`config.mk`:
```
export PLATFORM = ihp-sg13g2
export DESIGN_NAME = uart_tx_scheduler
export DESIGN_NICKNAME = d
export VERILOG_FILES = /design/src/rtl/uart_pkg.sv /design/src/rtl/rr_arbiter.sv /design/src/rtl/uart_tx_scheduler.sv
export SDC_FILE = /design/constraint.sdc
export NUM_CORES = 1
export LEC_CHECK = 0
export BUFFER_PORTS_ARGS = -buffer_cell sg13g2_buf_4
export CAP_MARGIN = 5
export CORE_AREA = 25 25 88 91
export CTS_BUF_LIST = sg13g2_buf_4
export DETAILED_ROUTE_END_ITERATION = 7
export DIE_AREA = 0 0 113 116
export PLACE_DENSITY_LB_ADDON = 0.2
export SETUP_SLACK_MARGIN = 0.5
export SLEW_MARGIN = 0
export SYNTH_ARGS = -nofsm -noshare
export SYNTH_HDL_FRONTEND = slang
export SYNTH_SLANG_ARGS = --single-unit
```
`constraint.sdc`:
```
create_clock -name clk_50MHz -period 2 [get_ports clk_50MHz]
set_clock_uncertainty 0.05 [all_clocks]
set_input_delay 0.5 -clock clk_50MHz [delete_from_list [all_inputs] [get_ports clk_50MHz]]
set_output_delay 0.5 -clock clk_50MHz [all_outputs]
set_load 0.03 [all_outputs]
```
`src/rtl/uart_pkg.sv`:
```
// Shared definitions for the UART transmit scheduler: FSM state encoding and
// default byte width / idle timeout (100 ms at 50 MHz).
// No logic; imported by uart_tx_scheduler.
package uart_pkg;

   typedef enum logic [1:0] {
      S_IDLE  = 2'd0,
      S_ISSUE = 2'd1,
      S_WAIT  = 2'd2
   } state_t;

   localparam int DEF_DATA_BITS      = 8;
   localparam int DEF_TIMEOUT_CYCLES = 5_000_000;

endpackage

```
`src/rtl/rr_arbiter.sv`:
```
// Round-robin pick: first set request bit at or above ptr, wrapping modulo N.
// Latency: purely combinational, zero cycles.
// Backpressure: none; the caller decides when the winner is taken.
// Ports: req (request vector), ptr (search start), idx (winner), any (some request set).
module rr_arbiter #(
   parameter int N  = 4,
   parameter int GW = 2
) (
   input  logic [N-1:0]  req,
   input  logic [GW-1:0] ptr,
   output logic [GW-1:0] idx,
   output logic          any
);

   // Walk the offsets from the far end back to ptr so the nearest set bit
   // (smallest offset) is the last one written and therefore wins.
   always_comb begin
      idx = '0;
      for (int k = N - 1; k >= 0; k--) begin
         if (req[(int'(ptr) + k) % N]) begin
            idx = GW'((int'(ptr) + k) % N);
         end
      end
   end

   assign any = |req;

endmodule

```
`src/rtl/uart_tx_scheduler.sv`:
```
// Shares one UART transmitter among NUM_REQ byte-stream requesters, one whole packet per grant.
// Latency: request to tx_start 2 cycles; one idle cycle between bytes (the tx_done_tick cycle).
// Backpressure: req_ready pulses only when the owner's byte is handed to an idle transmitter.
// Ports: req_valid/req_data/req_last in, req_ready/frame_done/frame_abort out per requester;
//        tx_start/tx_data out and tx_busy/tx_done_tick in towards the transmitter;
//        grant_valid/grant_id report the current packet owner.
// Optional: define UART_TX_SCHED_TIMEOUT_EN to abort a packet whose owner goes quiet for
//           TIMEOUT_CYCLES cycles while a byte is due; otherwise the owner holds the grant.
module uart_tx_scheduler
   import uart_pkg::*;
#(
   parameter  int NUM_REQ        = 4,
   parameter  int DATA_BITS      = DEF_DATA_BITS,
   parameter  int TIMEOUT_CYCLES = DEF_TIMEOUT_CYCLES,
   localparam int GW             = (NUM_REQ > 1) ? $clog2(NUM_REQ) : 1
) (
   input  logic                         clk_50MHz,
   input  logic                         reset_n,
   input  logic [NUM_REQ-1:0]           req_valid,
   input  logic [NUM_REQ*DATA_BITS-1:0] req_data,
   input  logic [NUM_REQ-1:0]           req_last,
   output logic [NUM_REQ-1:0]           req_ready,
   output logic [NUM_REQ-1:0]           frame_done,
   output logic [NUM_REQ-1:0]           frame_abort,
   output logic                         tx_start,
   output logic [DATA_BITS-1:0]         tx_data,
   input  logic                         tx_busy,
   input  logic                         tx_done_tick,
   output logic                         grant_valid,
   output logic [GW-1:0]                grant_id
);

   if (NUM_REQ < 1 || TIMEOUT_CYCLES < 2) begin : g_param_check
      $error("uart_tx_scheduler: NUM_REQ must be >= 1 and TIMEOUT_CYCLES >= 2");
   end

   state_t              state, state_d;
   logic [GW-1:0]       grant_d, rr_ptr, rr_ptr_d, next_ptr, arb_idx;
   logic                last_q, last_d, arb_any, issue;
   logic                own_valid, own_last;
   logic [DATA_BITS-1:0] own_data;
   logic [NUM_REQ-1:0]  own_onehot;

   rr_arbiter #(.N(NUM_REQ), .GW(GW)) u_arb (
      .req (req_valid),
      .ptr (rr_ptr),
      .idx (arb_idx),
      .any (arb_any)
   );

   // Owner's lane, selected by compare rather than variable index so that
   // NUM_REQ=1 needs no special case.
   always_comb begin
      own_valid  = 1'b0;
      own_last   = 1'b0;
      own_data   = '0;
      own_onehot = '0;
      for (int i = 0; i < NUM_REQ; i++) begin
         if (grant_id == GW'(i)) begin
            own_valid     = req_valid[i];
            own_last      = req_last[i];
            own_data      = req_data[i*DATA_BITS +: DATA_BITS];
            own_onehot[i] = 1'b1;
         end
      end
   end

   assign next_ptr    = (int'(grant_id) >= NUM_REQ - 1) ? '0 : grant_id + GW'(1);
   assign issue       = (state == S_ISSUE) && own_valid && !tx_busy;
   assign grant_valid = (state != S_IDLE);

`ifdef UART_TX_SCHED_TIMEOUT_EN
   localparam int TW = $clog2(TIMEOUT_CYCLES);
   logic [TW-1:0] to_cnt, to_cnt_d;
   logic          to_abort;

   assign to_abort = (state == S_ISSUE) && !own_valid && (to_cnt == TW'(TIMEOUT_CYCLES - 1));

   // Held at zero outside ISSUE, so every entry into ISSUE starts a fresh count.
   // A present byte blocked only by tx_busy freezes the count.
   always_comb begin
      to_cnt_d = to_cnt;
      if (state != S_ISSUE || issue || to_abort) begin
         to_cnt_d = '0;
      end else if (!own_valid) begin
         to_cnt_d = to_cnt + TW'(1);
      end
   end

   always_ff @(posedge clk_50MHz) begin
      if (!reset_n) begin
         to_cnt <= '0;
      end else begin
         to_cnt <= to_cnt_d;
      end
   end

   assign frame_abort = to_abort ? own_onehot : '0;
`else
   assign frame_abort = '0;
`endif

   always_comb begin
      state_d    = state;
      grant_d    = grant_id;
      rr_ptr_d   = rr_ptr;
      last_d     = last_q;
      tx_start   = 1'b0;
      tx_data    = '0;
      req_ready  = '0;
      frame_done = '0;
      case (state)
         S_IDLE: begin
            if (arb_any) begin
               grant_d = arb_idx;
               state_d = S_ISSUE;
            end
         end
         S_ISSUE: begin
            if (issue) begin
               tx_start  = 1'b1;
               tx_data   = own_data;
               req_ready = own_onehot;
               last_d    = own_last;
               state_d   = S_WAIT;
            end
`ifdef UART_TX_SCHED_TIMEOUT_EN
            else if (to_abort) begin
               rr_ptr_d = next_ptr;
               state_d  = S_IDLE;
            end
`endif
         end
         S_WAIT: begin
            if (tx_done_tick) begin
               if (last_q) begin
                  frame_done = own_onehot;
                  rr_ptr_d   = next_ptr;
                  state_d    = S_IDLE;
               end else begin
                  state_d = S_ISSUE;
               end
            end
         end
         default: state_d = S_IDLE;
      endcase
   end

   always_ff @(posedge clk_50MHz) begin
      if (!reset_n) begin
         state    <= S_IDLE;
         grant_id <= '0;
         rr_ptr   <= '0;
         last_q   <= 1'b0;
      end else begin
         state    <= state_d;
         grant_id <= grant_d;
         rr_ptr   <= rr_ptr_d;
         last_q   <= last_d;
      end
   end

endmodule
```
; Word level (Yosys, flattened, before mapping)
; Cells that the tools add are included.
[totals]
register_bits = 7
input_bits = 44
output_inout_bits = 24
[classes]
add_sub_neg = 4
magnitude_cmp = 5
eq_ne = 8
n_mux = 46
bitwise_logic = 3
n_reduce_logical = 14
[ops]
columns = cell, count
row1 = 2-to-1 mux 8 bit, 6
row2 = 2-to-1 mux 1 bit, 22
row3 = 2-to-1 mux 4 bit, 5
row4 = 2-to-1 mux 2 bit, 8
row5 = "< comparator 3 x 4 -> 1 bit, second input constant", 3
row6 = binary-select mux 1 bit (select 2 bit), 4
row7 = "== test 2 bit, second input constant", 3
row8 = "inequality test 2 bit, second input constant", 3
row9 = case mux 2 bit (3 select lines), 1
row10 = AND reduction 3 bit, 2
row11 = OR reduction 2 bit, 3
row12 = "adder 2 x 1 -> 2 bit, second input constant", 2
row13 = "adder 2 bit, second input constant", 2
row14 = "== test 2 x 1 -> 1 bit, second input constant", 2
row15 = zero test 2 bit, 2
row16 = AND reduction 2 bit, 2
row17 = OR reduction 4 bit, 1
row18 = "AND 1 bit, first input constant", 3
row19 = "< comparator 2 x 3 -> 1 bit, second input constant", 1
row20 = ">= comparator 2 bit, second input constant", 1
row21 = logical AND 1 bit, 2
row22 = nonzero test 2 bit, 1
row23 = zero test 1 bit, 1

; Depth between registers and ports, before layout
; Gate-level depths: netlist of the first run.
[depth]
depth_word = 10
mapped_depth = 6

; Modules after synthesis
; From an unflattened synthesis of the first run, not the netlist that was laid out.
[hier_totals]
hier_cells = 92
hier_area_um2 = 1455.1
[modules_own_cells]
columns = mod, n_inst, cells_per_inst, area_per_inst_um2, seq_area_each_um2
row1 = uart_tx_scheduler, 1, 78, 1322.7, 342.9
row2 = rr_arbiter, 1, 14, 132.5, 0.0

; Worst setup path after synthesis of the first run
; Ideal clock, no wire load.
[synth_timing]
path_type = input port to output port
from = input req_valid[1]
to = output req_ready[0]
arrival_time_ns = 1.139
slack_ns = 0.311
path_stages = 4
path_buffers = 1
cell_sequence = mux4_1 -> nand3_1 -> buf_4 -> nor3_1
[synth_between]
elab_chain_cells = 7
[synth_rtl]
columns = item, line_no
row1 = "start, declared", uart_tx_scheduler.sv:19  ; input logic [NUM_REQ-1:0] req_valid,
row2 = 2-to-1 mux 1 bit (3 in series), uart_tx_scheduler.sv:59  ; if (grant_id == GW'(i)) begin
row3 = logical AND 1 bit (2 in series), uart_tx_scheduler.sv:69  ; assign issue = (state == S_ISSUE) && own_valid && !tx_busy;
row4 = 2-to-1 mux 4 bit, uart_tx_scheduler.sv:120  ; if (issue) begin
row5 = 2-to-1 mux 4 bit, uart_tx_scheduler.sv:112  ; case (state)
row6 = "end, declared", uart_tx_scheduler.sv:22  ; output logic [NUM_REQ-1:0] req_ready,
; Every way passes these cells.

; Worst setup path in the final report of the first run
; Ends and elaborated chain as after synthesis.

==> metrics.txt, run 1 <==
Post-synth top cells=nor2_1, mux4_1, nor2b_1; Area contributors post-synth=mux4_1, dfrbpq_1, nor2b_1, nor2_1, nand2_1; Fmax achieved=0.576 GHz; yosys warns=1; htree depth=1; RSZ-0062 raised after global routing=yes; max-fanout violation count=0; drc violations=0; Top FF cell, synth=dfrbpq_1; Final min period=1.74 ns; Seq pwr share=40.2%; Critical R2R Launch=state[0]; largest area contributor in the netlist=mux4_1; Worst EP arrival=1.19 ns; LEAKAGE=0.102 uW; die width=113 um; switching portion of total power=23.0%; port bufs=63; core region area=4010 um^2; most common cell in the netlist=nor2_1; Final Max Slew Viols=0; cell row count=17; Psw=118 uW; Mapped Cells=94; power per cell area=170 nW/um^2; top cell type's share of synthesized area=26.2%; n_taps=0; Area Overhead vs Synth=108%; Worst-Margin Slew=0.340 ns; sequential area share after synthesis=23.6%; clock power share=18.4%; clk slew on worst S/H paths=0.04 ns; Sink Count=7; Mean Syn Cell Area=15.5 um^2; First-pass DRT Iterations=4; ant diodes=0; crit path launch type=primary input; first-pass GRT wire length=7930 um; max_cap viols=0; clock root cell=buf_4; worst reg-to-reg setup slack=0.48 ns; detailed-route wire length per cell=29.4 um; status=completed; Worst Setup Path Type=in -> out; Peak supply drop=1.74 mV; Longest Clk Path Bufs=2; Num CTS Buffers=3; GRT Total Usage=5.68%; reg2reg path depth=15; HP Start=last_q; vias in the first global route=1035; I/O pin cnt=68; via-per-instance ratio=5.36; design area=3020 um^2; Internal Power=395 uW; total negative slack=0 ns; Initial DRC Count=68; Initial Util=36.3%; vias=1002; largest net degree at the start of global routing=9; Slew headroom=86.4%; period utilization=86.8%; initial antenna violation count=0; WHS Endpoint=last_q; area of placed instances=2400 um^2; combinational share of power=41.4%; final setup vio count=0; post-synth cell types=28; GPL Wtd Cong=0.564; CTS tree=done; fin nets=232; Yosys reg bits=7; Die Footprint=13100 um^2; ANT nets after route=0; share of layout cells above drive strength 1=50.3%; Worst R2R End=rr_ptr[0]; HP Class=reg -> reg; total wire length=5490 um; post-detail-place hpwl=4460 um; Final Util=75.3%; Die Y=116 um; Skew-Pair Late Insertion Delay=0.16 ns; Critical Path RT=1.45 ns; critical path fanouts, max=7; Hold Buf Count CTS=0; final hold vios=0; grt ovf=0; Critical Path End Type=output pin; Mapped Area=1460 um^2; Hold Path Stages=2
## layout by cell type, fill, tap and decap left out
master    count
a221oi_1      1
buf_2         4
or3_1         1
nor2_2        7
tielo         4
nor3_2        2
buf_4        46
tiehi         7
nand4_1       1
dfrbpq_2      1
buf_1        19
nor2b_2       8
a21o_1        1
dfrbpq_1      6
nor4_1        1
nand2b_1      5
nor2_1        5
inv_8         1
mux4_1       10
o21ai_1       4
mux2_1        1
or2_1         2
and3_1        1
inv_1         5
a22oi_1       1
nand3b_1      2
a21oi_1       5
buf_8        19
nand2_1       7
nand3_1       2
nor2b_1       2
buf_16        6
## stage by stage
| step | power [uW] | setup WS (ns) | hold slack (ns) | cells |
|---|---|---|---|---|
| after floorplan | 313 | 0.414 | 0.233 | 103 |
| after global placement | 377 | 0.195 | 0.253 | 162 |
| after detailed placement | 380 | 0.171 | 0.260 | 162 |
| after CTS | 505 | 0.255 | 0.271 | 184 |
| after global routing | 533 | 0.236 | 0.301 | 187 |
| final | 513 | 0.264 | 0.274 | 187 |
## how the worst max path moves through the flow
| stage | from | end | slack (ns) | cells after the start |
|---|---|---|---|---|
| 4_1_cts | req_valid[1] | req_ready[0] | 0.26 | 7 |
| 2_1_floorplan | req_valid[1] | req_ready[2] | 0.41 | 4 |
| 3_3_place_gp | req_valid[1] | req_ready[2] | 0.20 | 6 |
| 3_5_place_dp | req_valid[1] | req_ready[2] | 0.17 | 6 |
| 6_report | req_valid[1] | req_ready[0] | 0.26 | 7 |
| 5_1_grt | req_valid[1] | req_ready[0] | 0.24 | 7 |
## repair_timing
action	in CTS	in global routing
setup buffers	18	3
gates cloned	0	0
setup endpoints to repair	17	18
gates resized for setup	38	6
pin swaps	5	3
## registers in the layout, indices dropped and copies added (netlist names)
| register | count |
|---|---|
| grant_id | 2 |
| rr_ptr | 2 |
| last_q | 1 |
| state | 2 |
## logic make-up after synthesis
kind of cell | count (synthesis) | synth area share (%)
AOI/OAI and AO/OA | 12 | 8.23
buffers and inverters | 16 | 12.2
DFF | 7 | 23.6
muxes | 11 | 27.4
other | 2 | 0.998
and+or+nand+nor | 46 | 27.6
## power groups by stage
stage / Sequential (uW) / Combinational, uW / Clock, uW
after floorplan: 206 / 108 / 0
after global placement: 208 / 170 / 0
after detailed placement: 208 / 173 / 0
after CTS: 206 / 206 / 92.2
after global routing: 207 / 223 / 103
final: 206 / 213 / 94.3
## cell type report
| type | instances | area (um^2) |
|---|---|---|
| Clock buffer | 3 | 43.5 |
| Clock inverter | 1 | 5.44 |
| Fill cell | 170 | 989 |
| Inverter | 5 | 39.9 |
| Multi-Input combinational cell | 69 | 989 |
| Sequential cell | 7 | 345 |
| Tie cell | 11 | 79.8 |
| Timing Repair Buffer | 91 | 1520 |
## critical path, cell delays in order
cell     delay, ns
buf_16        0.05
mux4_1        0.16
nand3_1       0.08
buf_4         0.11
buf_16        0.08
nor3_2        0.09
buf_8         0.11
## per-layer routing
metal	up-vias	GRT usage, %	wire length (um)
Metal5	-	0	0
Metal1	517	-	-
Metal3	28	7.36	1950
Metal2	457	16.3	3380
Metal4	0	0	159
Power figures use the tool's default switching activity.
==> run 2, diff against run 1 <==
==> constraint.sdc (replaced) <==
create_clock -name clk_50MHz -period 2.2 [get_ports clk_50MHz]
set_clock_uncertainty 0.05 [all_clocks]
set_input_delay 0.55 -clock clk_50MHz [delete_from_list [all_inputs] [get_ports clk_50MHz]]
set_output_delay 0.55 -clock clk_50MHz [all_outputs]
set_load 0.03 [all_outputs]
==> metrics.txt, run 2 (same netlist as run 1, synthesis figures left out) <==
status=completed; Peak supply drop=2.25 mV; max-fanout violation count=0; clock root cell=buf_4; Regs by FF count=grant_id (2), rr_ptr (2), state (2); Initial DRC Count=44; power per cell area=163 nW/um^2; fin nets=221; crit path to=tx_data[4]; Final Power=450 uW; die width=113 um; Die Footprint=13100 um^2; total negative slack=0 ns; vias in the first global route=984; htree depth=1; Worst EP arrival=1.30 ns; Crit. Startpoint=req_valid[1]; share of layout cells above drive strength 1=50.6%; RSZ-0062 raised after global routing=yes; Critical Path End Type=output pin; most frequent cells in the layout=buf_4, buf_8, mux4_1, nor2_1, buf_1; vias=970; Worst Setup Path Type=in -> out; cell row count=17; core region area=4010 um^2; Skew-Pair Late Insertion Delay=0.16 ns; Critical R2R Launch=grant_id[1]; Worst-Margin Slew=0.295 ns; Fmax achieved=0.527 GHz; GPL Wtd Cong=0.618; reg2reg path depth=6; worst reg-to-reg setup slack=0.97 ns; detailed-route wire length per cell=32.1 um; port bufs=63; Die Y=116 um; CTS tree=done; worst hold slack=0.280 ns; Worst R2R End=state[1]; area of placed instances=2360 um^2; ant diodes=0; post-detail-place hpwl=4490 um; most common cell after layout, fill and taps aside=buf_4; Hold Buf Count CTS=0; initial antenna violation count=0; drc violations=0; largest net degree at the start of global routing=9; first-pass GRT wire length=7550 um; Initial Util=36.3%; max_cap viols=0; Final Util=68.9%; period utilization=86.2%; Hold Path Stages=2; Sink Count=7; Slew headroom=88.2%; Area Overhead vs Synth=89.8%; Final min period=1.90 ns; via-per-instance ratio=5.51; Longest Clk Path Bufs=2; n_taps=0; First-pass DRT Iterations=4; I/O pin cnt=68; crit path launch type=primary input; clk slew on worst S/H paths=0.03 ns; HP Class=reg -> reg; final hold vios=0; GRT Total Usage=5.46%; final setup vio count=0; total wire length=5640 um; grt ovf=0; ANT nets after route=0; critical path fanouts, max=6; LEAKAGE=0.112 uW; Num CTS Buffers=3; Final Max Slew Viols=0; Critical Path RT=1.60 ns; Fillers=184; design area=2760 um^2
-- run 2: routing by layer --
layer / track usage (%) / routed length (um)
Metal2: 12.7 / 2710
Metal3: 9.46 / 2840
Metal4: 0 / 92
Metal5: 0 / 0
-- run 2: final cells by class --
type | instances | area [um^2] | area share [%]
clock buffers | 3 | 43.5 | 1.58
inverters | 5 | 29.0 | 1.05
clock inverters | 1 | 5.44 | 0.197
repair buffers | 80 | 1290 | 46.6
multi-input cells | 69 | 971 | 35.2
tie cells | 11 | 79.8 | 2.89
flip-flops and latches | 7 | 345 | 12.5
-- run 2: power breakdown --
part | total (uW) | internal, uW | switching, uW
registers | 187 | 180 | 6.08
logic | 182 | 116 | 66.3
clock network | 81.3 | 51.1 | 30.1
total | 450 | 347 | 102
-- run 2: per-stage QoR --
stage | setup WS [ns] | instances
2_1_floorplan | 0.435 | 103
3_3_place_gp | 0.227 | 163
3_5_place_dp | 0.179 | 163
4_1_cts | 0.345 | 172
5_1_grt | 0.257 | 176
6_report | 0.303 | 176
-- run 2: critical path, cell delays in order --
cell     delay [ns]
buf_16         0.05
mux4_1         0.16
nand3_1        0.16
buf_4          0.15
nor2b_1        0.09
buf_4          0.14
-- run 2: how the worst min path moves through the flow --
stage | slack [ns] | from | end
5_1_grt | 0.32 | last_q | last_q
3_5_place_dp | 0.27 | grant_id[0] | grant_id[0]
6_report | 0.28 | grant_id[0] | grant_id[0]
3_3_place_gp | 0.25 | last_q | last_q
4_1_cts | 0.27 | grant_id[0] | grant_id[0]
2_1_floorplan | 0.23 | last_q | last_q
-- run 2: repair_timing --
item | CTS | global route
setup buffers | 5 | 4
pin swaps | 3 | 1
setup endpoints to repair | 15 | 16
hold endpoints to repair | 0 | 0
gates resized for setup | 21 | 19
==> run 3, diff against run 2 <==
==> constraint.sdc (replaced) <==
create_clock -name clk_50MHz -period 2.2 [get_ports clk_50MHz]
set_clock_uncertainty 0.05 [all_clocks]
set_input_delay 0.66 -clock clk_50MHz [delete_from_list [all_inputs] [get_ports clk_50MHz]]
set_output_delay 0.66 -clock clk_50MHz [all_outputs]
set_load 0.03 [all_outputs]
==> metrics.txt, run 3 (same netlist as run 1, synthesis figures left out) <==
Worst Setup Path Type=in -> out; Slew headroom=87.2%; max_cap viols=0; Fillers=181; Crit path top cell by count=buf_8; Skew-Pair Late Insertion Delay=0.17 ns; reg2reg path depth=5; n_taps=0; final hold vios=0; Worst path slowest cell=mux4_1; Num CTS Buffers=3; area of placed instances=2410 um^2; design area=2860 um^2; Die Y=116 um; placed insts=163; initial antenna violation count=0; via-per-instance ratio=5.27; vias=933; ant diodes=0; period utilization=93.0%; grt ovf=0; worst reg-to-reg setup slack=1.07 ns; Initial Util=36.3%; GRT Total Usage=5.63%; first-pass GRT wire length=7650 um; GPL Wtd Cong=0.582; Peak supply drop=1.74 mV; LEAKAGE=0.108 uW; total negative slack=0 ns; most frequent cells in the layout=buf_4, buf_8, buf_1, mux4_1, nor2b_2; Worst-Margin Slew=0.320 ns; htree depth=1; Final Max Slew Viols=0; HP Class=reg -> reg; Critical R2R Launch=grant_id[1]; core region area=4010 um^2; Bufs and invs on worst path=4; status=completed; largest net degree at the start of global routing=9; Fmax achieved=0.489 GHz; power per cell area=159 nW/um^2; final setup vio count=0; CTS tree=done; post-detail-place hpwl=4440 um; total wire length=5390 um; RSZ-0062 raised after global routing=yes; Crit. Startpoint=req_valid[1]; worst-path cell chain=buf_16, mux4_1, nand3_1, buf_2, buf_8, nor2_2, buf_8; Die Footprint=13100 um^2; fin nets=222; ANT nets after route=0; Critical Path RT=1.49 ns; critical path's top delay family=buffers and inverters; Critical Path End Type=output pin; CP Depth=7; Initial DRC Count=57; Final Util=71.4%; detailed-route wire length per cell=30.5 um; critical path fanouts, max=8; Sink Count=7; crit path to=req_ready[2]; clk slew on worst S/H paths=0.03 ns; port bufs=63; most common cell after layout, fill and taps aside=buf_4; die width=113 um; share of layout cells above drive strength 1=50.8%; Worst EP arrival=1.34 ns; Area Overhead vs Synth=96.8%; Final Power=456 uW; crit path launch type=primary input; Worst R2R End=state[1]; Final min period=2.05 ns; First-pass DRT Iterations=4; drc violations=0; Worst path max stage delay=0.15 ns; Longest Clk Path Bufs=2; Regs by FF count=grant_id (2), rr_ptr (2), state (2); vias in the first global route=948; clock root cell=buf_4; I/O pin cnt=68; max-fanout violation count=0; cell row count=17; non-filler instance count after layout=177
[run 3: cell types whose count changed in the layout (fill, tap and decap cells not counted), moves of 2 or more]
cell / previous run / this run
buf_1: 8 / 11
buf_2: 7 / 5
buf_4: 53 / 46
buf_8: 11 / 17
nor2_1: 9 / 6
nor2_2: 3 / 6
[run 3: repair_timing]
| action | CTS | global route |
|---|---|---|
| setup buffers | 6 | 4 |
| hold endpoints to repair | 0 | 0 |
| endpoints found under the setup margin | 17 | 17 |
| resized for setup | 32 | 5 |
| hold buffers | 0 | 0 |
| pin swaps | 3 | 1 |
[run 3: cell type report]
type / count / area (um^2) / share of cell area, %
Clock buffer: 3 / 43.5 / 1.52
Clock inverter: 1 / 5.44 / 0.190
Inverter: 5 / 29.0 / 1.01
Multi-Input combinational cell: 69 / 985 / 34.4
Sequential cell: 7 / 343 / 12.0
Tie cell: 11 / 79.8 / 2.79
Timing Repair Buffer: 81 / 1380 / 48.1
[run 3: worst reg2reg max path, stage delays in order, from the launching register on]
cell      delay (ns)
dfrbpq_1        0.31
mux4_1          0.21
nand3_1         0.11
buf_1           0.14
o21ai_1         0.06
and3_1          0.13
[run 3: report_power, final]
part / internal, uW / switching, uW
clock: 51.2 / 34.7
combinational: 121 / 62.8
sequential: 180 / 6.48
[run 3: layer usage]
| metal | wire [um] | vias up | track usage [%] |
|---|---|---|---|
| Metal3 | 1820 | 14 | 6.80 |
| Metal4 | 114 | 0 | 0 |
| Metal2 | 3460 | 423 | 16.7 |
| Metal1 | - | 496 | - |
| Metal5 | 0 | - | 0 |
[run 3: how the worst min path moves through the flow]
stage	start	to	depth (start not counted)
floorplan	last_q	last_q	2
global route	last_q	last_q	2
global placement	last_q	last_q	2
detailed placement	last_q	last_q	2
CTS	last_q	last_q	2
finish	last_q	last_q	2
[run 3: stage by stage]
step | setup WS [ns] | hold WS [ns]
after CTS | 0.153 | 0.281
after detailed placement | 0.0564 | 0.257
after floorplan | 0.303 | 0.233
after global placement | 0.0882 | 0.251
final | 0.154 | 0.276
after global routing | 0.104 | 0.304
